$ cat config.mk
export PLATFORM = asap7
export DESIGN_NAME = bm_result_collector
export DESIGN_NICKNAME = d
export VERILOG_FILES = /design/src/rtl/bm_pkg.sv /design/src/rtl/bm_result_slot.sv /design/src/rtl/bm_result_collector.sv
export SDC_FILE = /design/constraint.sdc
export NUM_CORES = 1
export LEC_CHECK = 0
export BUFFER_PORTS_ARGS = -buffer_cell BUFx2_ASAP7_75t_R
export CAP_MARGIN = 5
export CORE_ASPECT_RATIO = 1.2
export CORE_MARGIN = 3
export CORE_UTILIZATION = 50
export CORNER = WC
export CTS_CLUSTER_DIAMETER = 20
export DETAILED_ROUTE_END_ITERATION = 8
export PLACE_DENSITY = 0.71
export SYNTH_ARGS = -nofsm -noshare
export SYNTH_HDL_FRONTEND = slang
export SYNTH_SLANG_ARGS = --single-unit
$ cat constraint.sdc
# times in ps, capacitances in fF
create_clock -name clk -period 1750 [get_ports clk]
set_clock_uncertainty 20 [all_clocks]
set_input_delay 525 -clock clk [delete_from_list [all_inputs] [get_ports clk]]
set_output_delay 525 -clock clk [all_outputs]
set_load 5 [all_outputs]
$ cat src/rtl/bm_pkg.sv
// rtl/bm_pkg.sv - shared index layout, side enum and geometry helpers for the block-match result path
package bm_pkg;

    // Result index layout: {img[3:0], row[5:0], col[5:0]}
    localparam int IDX_W   = 16;
    localparam int COL_LSB = 0;
    localparam int COL_W   = 6;
    localparam int ROW_LSB = 6;
    localparam int ROW_W   = 6;
    localparam int IMG_LSB = 12;
    localparam int IMG_W   = 4;

    typedef enum logic {
        SIDE_LEFT  = 1'b0,
        SIDE_RIGHT = 1'b1
    } side_e;

    typedef struct packed {
        logic [IMG_W-1:0] img;
        logic [ROW_W-1:0] row;
        logic [COL_W-1:0] col;
    } blk_index_t;

    // Blocks per row: the third frame plus half of the extra centre-frame
    // blocks on its side.
    function automatic int calc_bpr(input int third_w, input int center_w,
                                    input int block_width);
        return third_w / block_width + ((center_w - third_w) / block_width) / 2;
    endfunction

    // Block rows: the last search window must fit inside the frame.
    function automatic int calc_bpc(input int third_h, input int search_blk_h,
                                    input int block_height);
        return (third_h - search_blk_h) / block_height;
    endfunction

    function automatic int calc_nblk(input int bpr, input int bpc);
        return bpr * bpc;
    endfunction

    function automatic blk_index_t unpack_blk_index(input logic [IDX_W-1:0] idx);
        blk_index_t b;
        b.img = idx[IMG_LSB +: IMG_W];
        b.row = idx[ROW_LSB +: ROW_W];
        b.col = idx[COL_LSB +: COL_W];
        return b;
    endfunction

endpackage

$ cat src/rtl/bm_result_slot.sv
// rtl/bm_result_slot.sv - one-entry valid/ready holding register released by an external grant
//
// Ports:
//   clk, reset_n                  clock, asynchronous active-low reset
//   res_valid/res_ready           upstream handshake (ready depends only on state and grant)
//   res_index/res_disp/res_sad    result fields captured on handshake
//   grant                         entry is consumed by the arbiter this cycle
//   slot_valid/slot_*             held entry
module bm_result_slot
    import bm_pkg::*;
#(
    parameter int disp_w = 6,
    parameter int sad_w  = 16
) (
    input  logic              clk,
    input  logic              reset_n,
    input  logic              res_valid,
    output logic              res_ready,
    input  logic [IDX_W-1:0]  res_index,
    input  logic [disp_w-1:0] res_disp,
    input  logic [sad_w-1:0]  res_sad,
    input  logic              grant,
    output logic              slot_valid,
    output logic [IDX_W-1:0]  slot_index,
    output logic [disp_w-1:0] slot_disp,
    output logic [sad_w-1:0]  slot_sad
);

    // A granted entry leaves this cycle, so the slot can refill in the same
    // cycle and a continuously granted side never loses throughput.
    assign res_ready = !slot_valid || grant;

    always_ff @(posedge clk or negedge reset_n) begin
        if (!reset_n) begin
            slot_valid <= 1'b0;
            slot_index <= '0;
            slot_disp  <= '0;
            slot_sad   <= '0;
        end else if (res_valid && res_ready) begin
            slot_valid <= 1'b1;
            slot_index <= res_index;
            slot_disp  <= res_disp;
            slot_sad   <= res_sad;
        end else if (grant) begin
            slot_valid <= 1'b0;
        end
    end

endmodule

$ cat src/rtl/bm_result_collector.sv
// rtl/bm_result_collector.sv - arbitrates left/right block-match results into the double-buffered disparity map
//
// Ports:
//   clk, reset_n                           clock, asynchronous active-low reset
//   res_{valid,ready,index,disp,sad}_left  left engine result stream
//   res_{valid,ready,index,disp,sad}_right right engine result stream
//   map_wr_en/map_wr_addr/map_wr_data      map write port, data = {invalid, 0, disp}
//   frame_done/frame_done_img              pulse when both sides completed an image
//   err_sticky                             dropped or out-of-range result seen since reset
module bm_result_collector
    import bm_pkg::*;
#(
    parameter int third_w      = 240,
    parameter int center_w     = 304,
    parameter int third_h      = 480,
    parameter int block_width  = 16,
    parameter int block_height = 16,
    parameter int search_blk_h = 32,
    parameter int disp_w       = 6,
    parameter int sad_w        = 16,
    parameter int sad_thresh   = 2048
) (
    input  logic              clk,
    input  logic              reset_n,
    input  logic              res_valid_left,
    output logic              res_ready_left,
    input  logic [15:0]       res_index_left,
    input  logic [disp_w-1:0] res_disp_left,
    input  logic [sad_w-1:0]  res_sad_left,
    input  logic              res_valid_right,
    output logic              res_ready_right,
    input  logic [15:0]       res_index_right,
    input  logic [disp_w-1:0] res_disp_right,
    input  logic [sad_w-1:0]  res_sad_right,
    output logic              map_wr_en,
    output logic [15:0]       map_wr_addr,
    output logic [disp_w+1:0] map_wr_data,
    output logic              frame_done,
    output logic [3:0]        frame_done_img,
    output logic              err_sticky
);

    localparam int BPR  = calc_bpr(third_w, center_w, block_width);
    localparam int BPC  = calc_bpc(third_h, search_blk_h, block_height);
    localparam int NBLK = calc_nblk(BPR, BPC);

    localparam logic [8:0]       N_CNT    = 9'(NBLK);
    localparam logic [15:0]      SIDE_OFS = 16'(NBLK);
    localparam logic [15:0]      IMG_OFS  = 16'(2 * NBLK);
    localparam logic [15:0]      BPR_W    = 16'(BPR);
    localparam logic [sad_w-1:0] SAD_LIM  = sad_w'(sad_thresh);

    logic              sv_l, sv_r, grant_l, grant_r;
    logic [15:0]       idx_l, idx_r;
    logic [disp_w-1:0] disp_l, disp_r;
    logic [sad_w-1:0]  sad_l, sad_r;

    bm_result_slot #(.disp_w(disp_w), .sad_w(sad_w)) u_slot_left (
        .clk        (clk),
        .reset_n    (reset_n),
        .res_valid  (res_valid_left),
        .res_ready  (res_ready_left),
        .res_index  (res_index_left),
        .res_disp   (res_disp_left),
        .res_sad    (res_sad_left),
        .grant      (grant_l),
        .slot_valid (sv_l),
        .slot_index (idx_l),
        .slot_disp  (disp_l),
        .slot_sad   (sad_l)
    );

    bm_result_slot #(.disp_w(disp_w), .sad_w(sad_w)) u_slot_right (
        .clk        (clk),
        .reset_n    (reset_n),
        .res_valid  (res_valid_right),
        .res_ready  (res_ready_right),
        .res_index  (res_index_right),
        .res_disp   (res_disp_right),
        .res_sad    (res_sad_right),
        .grant      (grant_r),
        .slot_valid (sv_r),
        .slot_index (idx_r),
        .slot_disp  (disp_r),
        .slot_sad   (sad_r)
    );

    side_e            last_grant;
    logic [3:0]       cur_img;
    logic [8:0]       cnt_l, cnt_r, nxt_l, nxt_r;

    side_e             sel_side;
    logic [15:0]       sel_index;
    logic [disp_w-1:0] sel_disp;
    logic [sad_w-1:0]  sel_sad;
    blk_index_t        blk;
    logic              any_grant, legal_pos, cnt_zero, img_ok, do_write, err_evt;
    logic              inc_l, inc_r, done;
    logic [15:0]       addr;

    // Round-robin only matters on a tie; a lone full slot is always served.
    always_comb begin
        grant_l = 1'b0;
        grant_r = 1'b0;
        if (sv_l && sv_r) begin
            if (last_grant == SIDE_RIGHT) grant_l = 1'b1;
            else                          grant_r = 1'b1;
        end else if (sv_l) begin
            grant_l = 1'b1;
        end else if (sv_r) begin
            grant_r = 1'b1;
        end
    end

    always_comb begin
        any_grant = grant_l || grant_r;
        sel_side  = grant_r ? SIDE_RIGHT : SIDE_LEFT;
        sel_index = grant_r ? idx_r  : idx_l;
        sel_disp  = grant_r ? disp_r : disp_l;
        sel_sad   = grant_r ? sad_r  : sad_l;
        blk       = unpack_blk_index(sel_index);

        legal_pos = (int'(blk.row) < BPC) && (int'(blk.col) < BPR);
        cnt_zero  = (cnt_l == 9'd0) && (cnt_r == 9'd0);
        // With nothing counted yet any image may start; otherwise it must match.
        img_ok    = cnt_zero || (blk.img == cur_img);
        do_write  = any_grant && legal_pos && img_ok;
        err_evt   = any_grant && !(legal_pos && img_ok);

        // Extra results for an already complete side are written, not counted.
        inc_l = do_write && (sel_side == SIDE_LEFT)  && (cnt_l != N_CNT);
        inc_r = do_write && (sel_side == SIDE_RIGHT) && (cnt_r != N_CNT);
        nxt_l = cnt_l + 9'(inc_l);
        nxt_r = cnt_r + 9'(inc_r);
        done  = (inc_l || inc_r) && (nxt_l == N_CNT) && (nxt_r == N_CNT);

        addr = (blk.img[0] ? IMG_OFS : 16'd0)
             + ((sel_side == SIDE_RIGHT) ? SIDE_OFS : 16'd0)
             + 16'(blk.row) * BPR_W
             + 16'(blk.col);
    end

    always_ff @(posedge clk or negedge reset_n) begin
        if (!reset_n) begin
            last_grant     <= SIDE_RIGHT;
            cur_img        <= '0;
            cnt_l          <= '0;
            cnt_r          <= '0;
            map_wr_en      <= 1'b0;
            map_wr_addr    <= '0;
            map_wr_data    <= '0;
            frame_done     <= 1'b0;
            frame_done_img <= '0;
            err_sticky     <= 1'b0;
        end else begin
            map_wr_en  <= do_write;
            frame_done <= done;
            if (any_grant) last_grant <= sel_side;
            if (err_evt) err_sticky <= 1'b1;
            if (do_write) begin
                map_wr_addr <= addr;
                map_wr_data <= {(sel_sad > SAD_LIM), 1'b0, sel_disp};
                if (cnt_zero) cur_img <= blk.img;
            end
            if (done) begin
                frame_done_img <= cur_img;
                cnt_l          <= '0;
                cnt_r          <= '0;
            end else begin
                cnt_l <= nxt_l;
                cnt_r <= nxt_r;
            end
        end
    end

endmodule

==> summary.md, run 1 <==
| Metric | Value |
|---|---|
| Status | finished clean |
| Full die area | 418 um^2 |
| Max IR drop VDD | 1220 uV |
| Largest family of logic cells by synthesized area | simple AND/OR/NAND/NOR gates |
| Synth area leader | DFFASRHQNx1 |
| Adder-cell share of the synthesized area | 2.97% |
| Final Cell Area | about 120 um^2 |
| Io pins | 113 |
| Final setup vio count | 0 |
| DR DRC count | 0 |
| Share of cells above drive strength 1 | 29.0% |
| Buffers on Ports | 107 |
| Fin. max-slew vios | 0 |
| Root buffer cell | BUFx4 |
| FF-to-FF End | map_wr_addr[11] |
| First-pass GRT wire length | 3450 um |
| Commonest cells after routing, fill and taps aside | DFFASRHQNx1, TIEHIx1, AO21x1, BUFx2, NOR2x1 |
| Top FF cell, synth | DFFASRHQNx1 |
| Req. time, crit path | 1819 ps |
| Die Width | about 19 um |
| XOR/XNOR Fraction of Synth Area | 5.71% |
| Mean routed wirelength per cell | 2.11 um |
| CTS max path bufs | 2 |
| Final setup TNS | 0 ps |
| Placer congestion estimate | 0.561 |
| R2R depth | 18 |
| Post-CTS Setup Bufs | 0 |
| Synthesized-area fraction occupied by and/or/nand/nor cells | 21.1% |
| Netlist Area Pre-Place | between 100 and 150 um^2 |
| Reg2reg start | u_slot_left.slot_valid |
| Reg2Reg Setup Slack | 614 ps |
| Hold-fix buffers, CTS | 0 |
| GR Overflow Total | 0 |
| Hold depth | 1 |
| Crit end category | flop |
| DP Wirelength | 1690 um |
| Height of the die | 21.8 um |
| Vias in the first global route | ~6500 |
| Maxcap violations | 0 |
| Core Footprint | 202 um^2 |
| RSZ-0062 raised after global routing | no |
| M4 routed WL | a little over 300 um |
| Peak Freq | 0.880 GHz |
| Layout Nets | 1023 |
| Tot GR Track Use | 6.49% |
| Top cells by area, synth | DFFASRHQNx1, AO21x1, NOR2x1 |
| Synth warn | 1 |
| Critical path peak fanout | 31 |
| Pin count of the biggest net entering global routing | 75 |
| Power per cell area | 2950 mW/mm^2 |
| Compound-cell area share of the yosys netlist | between 10% and 20% |
| Dpl cell area | between 100 and 150 um^2 |
| DRT M2 WL | slightly below 800 um |
| CP arrival | 1205 ps |
| FFs w/ async S/R, synth | 100% |
| Seq cells post-synth | 127 |
| Htree depth | 4 |
| Routed wl M3 | 992 um |
| Final WL | between 2000 and 2500 um |
| Initial core utilization | 51.5% |
| Least-Margin Pin Slew | 253 ps |
| Hold EP | map_wr_addr[11] |
| Overall power | 364 uW |
| Syn_area_per_cell | 0.145 um^2 |
| Post-cts sizing count | 0 |
| Antenna viol nets, final | 0 |
| DR vias | 7001 |
| Cell Rows | 57 |
| Worst min path class | flop to flop |
| Detailed Routing Iterations Pass 1 | 4 |
| CTS tree | done |
| Initial drt markers | 235 |
| Fin util | 61.1% |
| Final period util | 64.9% |
| Synth cell types | 42 |
| Synthesis-to-finish area growth | 18.7% |
| Final Hold Fails | 0 |
| ANT cells | 0 |
| Worst hold path startpoint | map_wr_addr[11] |
| Worst-path clk slew | 23 ps |
| Later-pin clock latency in the skew report | 126 ps |
| Mapped Cells | 719 |
| Leakage | 1120 nW |
| CP startpoint kind | flop |
| Vias per cell | roughly 6.6 |
| Sequential-to-total area share from yosys stat | approximately 46% |
| TritonCTS buffer count | 17 |
| Post-route minimum period | 1136 ps |
| Clock Sinks | 127 |
| Max-slew headroom | 21.0% |
| Synth top area share | 46.3% |
| CP Class | flop to flop |
logic make-up (layout without fill, tap and decap cells):
logic type	count (synthesis)	count (layout)
other	2	132
adders and majority gates	18	18
DFF	127	127
AOI/OAI and AO/OA	180	180
xor gates and xnor gates	37	37
buffers and inverters	121	218
and+or+nand+nor	234	234
metrics by stage:
step / std cells / setup slack [ps] / hold WS, ps
floorplan: 849 / 701 / 59.0
global placement: 1028 / 639 / 63.2
detailed placement: 1028 / 623 / 65.2
CTS: 1060 / 616 / 65.1
global route: 1060 / 573 / 67.5
finish: 1060 / 614 / 63.3
worst max-delay path by stage:
stage	start	endpoint	slack (ps)	cells past startpoint
6_report	u_slot_left.slot_valid	map_wr_addr[11]	614	18
5_1_grt	u_slot_left.slot_valid	map_wr_addr[11]	573	18
4_1_cts	u_slot_left.slot_valid	map_wr_addr[11]	616	18
3_5_place_dp	u_slot_left.slot_valid	map_wr_addr[11]	623	18
3_3_place_gp	u_slot_left.slot_valid	map_wr_addr[11]	639	18
2_1_floorplan	u_slot_left.slot_valid	map_wr_addr[11]	701	20
synthesized netlist by cell type (10+ instances only):
master and instances:
XNOR2x2 21, AO21x1 114, OA211x2 12, AND3x1 16
AND4x1 20, AND2x2 28, FAx1 10, NAND2x1 29
DFFASRHQNx1 127, INVx1 73, NOR2x1 87, BUFx2 41
OA21x2 25, XOR2x2 16, OR3x1 22
layout make-up:
type	instances	area, um^2
tie cells	132	5.77
flip-flops and latches	127	48.1
repair buffers	112	8.25
clock buffers	18	3.54
multi-input cells	469	48.8
clock inverters	14	2.35
fillers	1078	78.5
well taps	114	3.32
inverters	74	3.27
sequential cells by signal (all words and copies together), names as in the netlist:
signal                   cells
u_slot_left.slot_index      16
last_grant                   1
err_sticky                   1
u_slot_right.slot_index     16
map_wr_en                    1
map_wr_data                  7
cur_img                      4
u_slot_left.slot_valid       1
map_wr_addr                 12
u_slot_right.slot_valid      1
u_slot_right.slot_sad       16
frame_done_img               4
u_slot_right.slot_disp       6
u_slot_left.slot_disp        6
frame_done                   1
cnt_r                        9
cnt_l                        9
u_slot_left.slot_sad        16
critical path: stages, from the launching register on:
cell,delay (ps)
DFFASRHQNx1,130
NOR2x2,64
NOR2x1,28
BUFx2,92
AND2x2,58
AO21x1,52
FAx1,87
INVx1,33
FAx1,91
FAx1,94
INVx1,32
FAx1,43
INVx1,33
FAx1,42
MAJx2,56
MAJx2,46
AO221x1,43
AND3x1,30
AOI21x1,18
power by group:
part / total [mW] / leakage [nW] / internal, mW / switching, mW
combinational: 0.192 / 728 / 0.0954 / 0.0956
clock: 0.0697 / 98.9 / 0.0373 / 0.0323
sequential: 0.102 / 289 / 0.0840 / 0.0178
routing by layer:
metal	vias to the layer above	track usage, %	share of wire, %
M1	2670	-	-
M4	91	4.32	14
M2	3861	13.2	35
M5	0	3.25	6.9
M3	379	11.5	44
M7	-	0	0
M6	0	0	0
Note: power is estimated with default switching activity, not from simulation.
==> run 2, diff against run 1 <==
--- a/config.mk
+++ b/config.mk
@@ -13,7 +13,7 @@
 export CORNER = WC
 export CTS_CLUSTER_DIAMETER = 20
 export DETAILED_ROUTE_END_ITERATION = 8
-export PLACE_DENSITY = 0.71
+export PLACE_DENSITY = 0.74
 export SYNTH_ARGS = -nofsm -noshare
 export SYNTH_HDL_FRONTEND = slang
 export SYNTH_SLANG_ARGS = --single-unit
==> constraint.sdc (replaced) <==
# times in ps, capacitances in fF
create_clock -name clk -period 970 [get_ports clk]
set_clock_uncertainty 20 [all_clocks]
set_input_delay 291 -clock clk [delete_from_list [all_inputs] [get_ports clk]]
set_output_delay 291 -clock clk [all_outputs]
set_load 5 [all_outputs]
==> summary.md, run 2 (synthesized netlist as in run 1, its figures left out) <==
| Metric | Value |
|---|---|
| Status | finished clean |
| TritonCTS buffer count | 17 (unchanged) |
| DR DRC count | 0 (unchanged) |
| Synthesis-to-finish area growth | 20.4% |
| Reg2reg start | u_slot_left.slot_valid |
| Pin count of the biggest net entering global routing | 75 (unchanged) |
| CTS max path bufs | 2 (unchanged) |
| Least-Margin Pin Slew | 244 ps (-9.12 ps) |
| Height of the die | 21.8 um (unchanged) |
| Die Width | 19.2 um (unchanged) |
| Final setup TNS | 0 ps (unchanged) |
| Crit end category | flop |
| CP arrival | 1020 ps (-185 ps) |
| Critical path peak fanout | 4 (-87%) |
| Final period util | 98.0% (+33 points) |
| Final WL | 2240 um (+0.13%) |
| First-pass GRT wire length | 3430 um (-0.58%) |
| Max-slew headroom | 23.8% (+2.9 points) |
| Req. time, crit path | 1040 ps (-779 ps) |
| Tot GR Track Use | 6.45% (-0.037 points) |
| Cell Rows | 57 (unchanged) |
| Initial core utilization | 51.5% (unchanged) |
| Leakage | 1150 nW (+3.2%) |
| Peak Freq | 1.05 GHz (+20%) |
| Max IR drop VDD | 2170 uV (+77%) |
| Hold_ws | 62.7 ps (-0.624 ps) |
| Htree depth | 4 (unchanged) |
| FF-to-FF End | map_wr_addr[11] |
| Worst-path clk slew | 22 ps (about the same) |
| Overall power | 665 uW (+83%) |
| Antenna viol nets, final | 0 (unchanged) |
| Worst setup margin | 19.4 ps (-594 ps) |
| Post-route minimum period | 951 ps (-186 ps) |
| Layout Nets | 1043 (+2.0%) |
| Full die area | 418 um^2 (unchanged) |
| R2R depth | 17 (-1) |
| Initial drt markers | 202 (-14%) |
| DP Wirelength | 1730 um (+2.4%) |
| Worst min path class | flop to flop |
| Final Hold Fails | 0 (unchanged) |
| Io pins | 113 (unchanged) |
| Core Footprint | 202 um^2 (unchanged) |
| Reg2Reg Setup Slack | 19 ps (-594 ps) |
| Mean routed wirelength per cell | 2.07 um (-1.6%) |
| Vias per cell | 6.50 (-1.6%) |
| Share of cells above drive strength 1 | 30.6% (+1.6 points) |
| Clock Sinks | 127 (unchanged) |
| Detailed Routing Iterations Pass 1 | 4 (unchanged) |
| Fin util | 62.0% (+0.87 points) |
| Buffers on Ports | 107 (unchanged) |
| DR vias | 7012 (+0.16%) |
| RSZ-0062 raised after global routing | yes |
| Commonest cells after routing, fill and taps aside | DFFASRHQNx1, TIEHIx1, BUFx2, AO21x1, NOR2x1 |
| Vias in the first global route | 6506 (-0.26%) |
| Maxcap violations | 0 (unchanged) |
| Worst hold path startpoint | map_wr_data[7] |
| CTS tree | done |
| CP startpoint kind | flop |
| Final setup vio count | 0 (unchanged) |
| ANT cells | 0 (unchanged) |
| Hold depth | 1 (unchanged) |
| Placer congestion estimate | 0.576 (+2.7%) |
| Power per cell area | 5310 mW/mm^2 (+80%) |
| Fin. max-slew vios | 0 (unchanged) |
| GR Overflow Total | 0 (unchanged) |
| DP Worst Slack | -17.4 ps (-640 ps) |
| Later-pin clock latency in the skew report | 125 ps (about the same) |
| Root buffer cell | BUFx4 |
| CP Class | flop to flop |
| Setup crit start | u_slot_left.slot_valid |
| Hold EP | map_wr_data[7] |
| Fillers | 1091 (+1.2%) |
## run 2: cell type report
| type | count | area (um^2) | share of cell area [%] |
|---|---|---|---|
| multi-input combinational | 469 | 48.9 | 39.1 |
| clock inverter | 12 | 1.85 | 1.48 |
| timing repair buffer | 132 | 10.1 | 8.10 |
| clock buffer | 19 | 3.78 | 3.02 |
| inverter | 74 | 3.27 | 2.61 |
| tie | 132 | 5.77 | 4.61 |
| sequential | 127 | 48.1 | 38.5 |
| tap | 114 | 3.32 | 2.66 |
## run 2: layer usage
metal  vias to the layer above  routed length, um  global-route usage [%]
M1                        2709                  -                       -
M2                        3826                741                    12.7
M3                         397                999                    11.7
M4                          78                359                    4.79
M5                           2                136                    2.93
M6                           0                  0                       0
M7                           -                  0                       0
## run 2: critical path, stage by stage (launching register included)
cell and delay (ps):
DFFASRHQNx1 107, NOR2x2 37, NOR2x2 37, AND2x4 39, AO21x2 44, FAx1 81
INVx1 35, FAx1 94, FAx1 98, INVx1 29, FAx1 38, INVx1 31
FAx1 40, MAJx2 51, MAJx2 42, AO221x1 44, AND3x1 29, AOI21x1 18
## run 2: power breakdown
group          total [mW]  internal, mW  switching (mW)  leakage (nW)
Sequential          0.182         0.152          0.0298           289
Combinational       0.358         0.180           0.177           764
Clock               0.124        0.0697          0.0546          98.7
## run 2: how the worst max path moves through the flow
stage          slack, ps         endpoint
2_1_floorplan        -33  map_wr_addr[11]
3_3_place_gp        -0.5  map_wr_addr[11]
3_5_place_dp         -17  map_wr_addr[11]
4_1_cts                7  map_wr_addr[11]
5_1_grt              -20  map_wr_addr[11]
6_report              19  map_wr_addr[11]
## run 2: repair_timing
action                     CTS  global route
cloned                       0             1
gates resized for setup      1             9
setup endpoints to repair    4             4
setup buffers                2             4
hold buffers                 0             0
pin swaps                    4             2
## run 2: stage by stage
stage | cells | area (um^2)
floorplan | 849 | 110
global placement | 1041 | 119
detailed placement | 1041 | 119
CTS | 1074 | 124
global route | 1079 | 125
finish | 1079 | 125
==> run 3, diff against run 2 <==
--- a/config.mk
+++ b/config.mk
@@ -14,6 +14,7 @@
 export CTS_CLUSTER_DIAMETER = 20
 export DETAILED_ROUTE_END_ITERATION = 8
 export PLACE_DENSITY = 0.74
+export SETUP_SLACK_MARGIN = 30.0
 export SYNTH_ARGS = -nofsm -noshare
 export SYNTH_HDL_FRONTEND = slang
 export SYNTH_SLANG_ARGS = --single-unit
==> summary.md, run 3 (synthesized netlist as in run 1, its figures left out) <==
| Metric | Value |
|---|---|
| Max-slew headroom | 22.8% (-1.1 points) |
| CP Class | flop to flop |
| Die Width | 19.2 um (unchanged) |
| Io pins | 113 (unchanged) |
| Initial drt markers | 215 (+6.4%) |
| CP arrival | 1021 ps (about the same) |
| Routed wl M3 | 1000 um (+0.30%) |
| ANT cells | 0 (unchanged) |
| GR Overflow Total | 0 (unchanged) |
| First-pass GRT wire length | 3450 um (+0.64%) |
| Worst min path class | flop to flop |
| Fillers | 1101 (+0.92%) |
| DP Worst Slack | -17.4 ps (unchanged) |
| Critical path peak fanout | 5 (+1) |
| CTS tree | done |
| Synthesis-to-finish area growth | 20.9% |
| Most common library cell in the layout ignoring fill and taps | BUFx2 |
| Worst hold path startpoint | map_wr_data[7] |
| Later-pin clock latency in the skew report | 126 ps (about the same) |
| DR vias | 7056 (+0.63%) |
| Pin count of the biggest net entering global routing | 75 (unchanged) |
| DR top layer | M5 |
| Reg2reg start | last_grant |
| Status | finished clean |
| Cell Rows | 57 (unchanged) |
| Final Cell Area | 126 um^2 (+0.44%) |
| Height of the die | 21.8 um (unchanged) |
| Initial core utilization | 51.5% (unchanged) |
| Fin. max-slew vios | 0 (unchanged) |
| Dpl cell area | 119 um^2 (unchanged) |
| Worst-path clk slew | 22 ps (about the same) |
| RSZ-0062 raised after global routing | yes |
| Vias in the first global route | 6533 (+0.42%) |
| CP startpoint kind | flop |
| Least-Margin Pin Slew | 247 ps (+3.37 ps) |
| DR DRC count | 0 (unchanged) |
| Commonest cells after routing, fill and taps aside | BUFx2, DFFASRHQNx1, TIEHIx1, AO21x1, NOR2x1 |
| FF-to-FF End | map_wr_addr[11] |
| Final WL | 2240 um (+0.22%) |
| Final period util | 98.0% (about the same) |
| Final Hold Fails | 0 (unchanged) |
| Hold-fix buffers, CTS | 0 (unchanged) |
| TritonCTS buffer count | 17 (unchanged) |
| Max IR drop VDD | 2260 uV (+4.4%) |
| Root buffer cell | BUFx4 |
| Clock Sinks | 127 (unchanged) |
| Req. time, crit path | 1040 ps (about the same) |
| DRT M2 WL | 743 um (+0.27%) |
| Power per cell area | 5320 mW/mm^2 (+0.25%) |
| DP Wirelength | 1730 um (unchanged) |
| Final setup vio count | 0 (unchanged) |
| Mean routed wirelength per cell | 2.06 um (-0.61%) |
| Hold EP | map_wr_data[7] |
| Overall power | 669 uW (+0.69%) |
| Buffers on Ports | 107 (unchanged) |
| Hold depth | 1 (unchanged) |
| CTS max path bufs | 2 (unchanged) |
| Full die area | 418 um^2 (unchanged) |
| Vias per cell | 6.49 (-0.20%) |
| Hold_ws | 62.7 ps (+0.0164 ps) |
| Htree depth | 4 (unchanged) |
| Leakage | 1160 nW (+0.55%) |
| Antenna viol nets, final | 0 (unchanged) |
| Worst setup margin | 19.2 ps (-0.169 ps) |
| Crit end category | flop |
| M4 routed WL | 361 um (+0.56%) |
| Reg2Reg Setup Slack | 19 ps (about the same) |
| Share of cells above drive strength 1 | 31.3% (+0.74 points) |
| Post-route minimum period | 951 ps (+0.169 ps) |
| Detailed Routing Iterations Pass 1 | 4 (unchanged) |
| Maxcap violations | 0 (unchanged) |
| Layout Nets | 1052 (+0.86%) |
| Peak Freq | 1.05 GHz (about the same) |
| Placer congestion estimate | 0.576 (unchanged) |
| Core Footprint | 202 um^2 (unchanged) |
| Tot GR Track Use | 6.48% (+0.032 points) |
| R2R depth | 17 (unchanged) |
run 3: report_power, final:
part	internal [mW]	switching, mW	total (mW)	leakage [nW]
logic	0.184	0.179	0.363	770
clock network	0.0697	0.0547	0.124	98.7
registers	0.152	0.0298	0.182	289
run 3: how the worst max path moves through the flow:
stage	start	endpoint	slack, ps	cells after the start
floorplan	u_slot_left.slot_valid	map_wr_addr[11]	-33	20
global placement	last_grant	map_wr_addr[11]	-0.5	17
detailed placement	last_grant	map_wr_addr[11]	-17	17
CTS	u_slot_left.slot_valid	map_wr_addr[11]	18	17
global route	u_slot_left.slot_valid	map_wr_addr[11]	-20	17
finish	last_grant	map_wr_addr[11]	19	17
run 3: worst max-delay path, cell delays in order (launching register included):
cell,delay [ps]
DFFASRHQNx1,98
NOR2x2,39
BUFx3,42
OA21x2,37
AO21x2,47
FAx1,77
INVx1,34
FAx1,95
FAx1,96
INVx1,29
FAx1,40
INVx1,34
FAx1,42
MAJx2,52
MAJx2,42
AO221x1,44
AND3x1,29
AOI21x1,18
run 3: per-stage QoR:
step           utilization, %  instances  setup TNS, ps
2_1_floorplan               -        849          -87.0
5_1_grt                  62.2       1088          -21.9
3_3_place_gp             58.8       1041         -0.547
4_1_cts                  61.9       1078              0
3_5_place_dp             58.8       1041          -24.9
6_report                 62.2       1088              0
run 3: final cells by class:
cell class	count	area, um^2	area share [%]
Tap cell	114	3.32	2.64
Clock inverter	12	1.85	1.47
Inverter	74	3.27	2.60
Multi-Input combinational cell	469	48.9	38.9
Tie cell	132	5.77	4.59
Sequential cell	127	48.1	38.3
Timing Repair Buffer	141	10.7	8.49
Clock buffer	19	3.78	3.00
run 3: metal layers:
| layer | vias to the layer above | GRT usage (%) |
|---|---|---|
| M4 | 79 | 4.79 |
| M3 | 399 | 11.8 |
| M1 | 2727 | - |
| M2 | 3851 | 12.7 |
| M7 | - | 0 |
| M6 | 0 | 0 |
| M5 | 0 | 2.92 |
run 3: repair_timing:
action | CTS | global route
cloned | 1 | 0
resized for setup | 8 | 3
setup endpoints to repair | 4 | 4
setup buffers | 5 | 10
pin swaps | 6 | 6
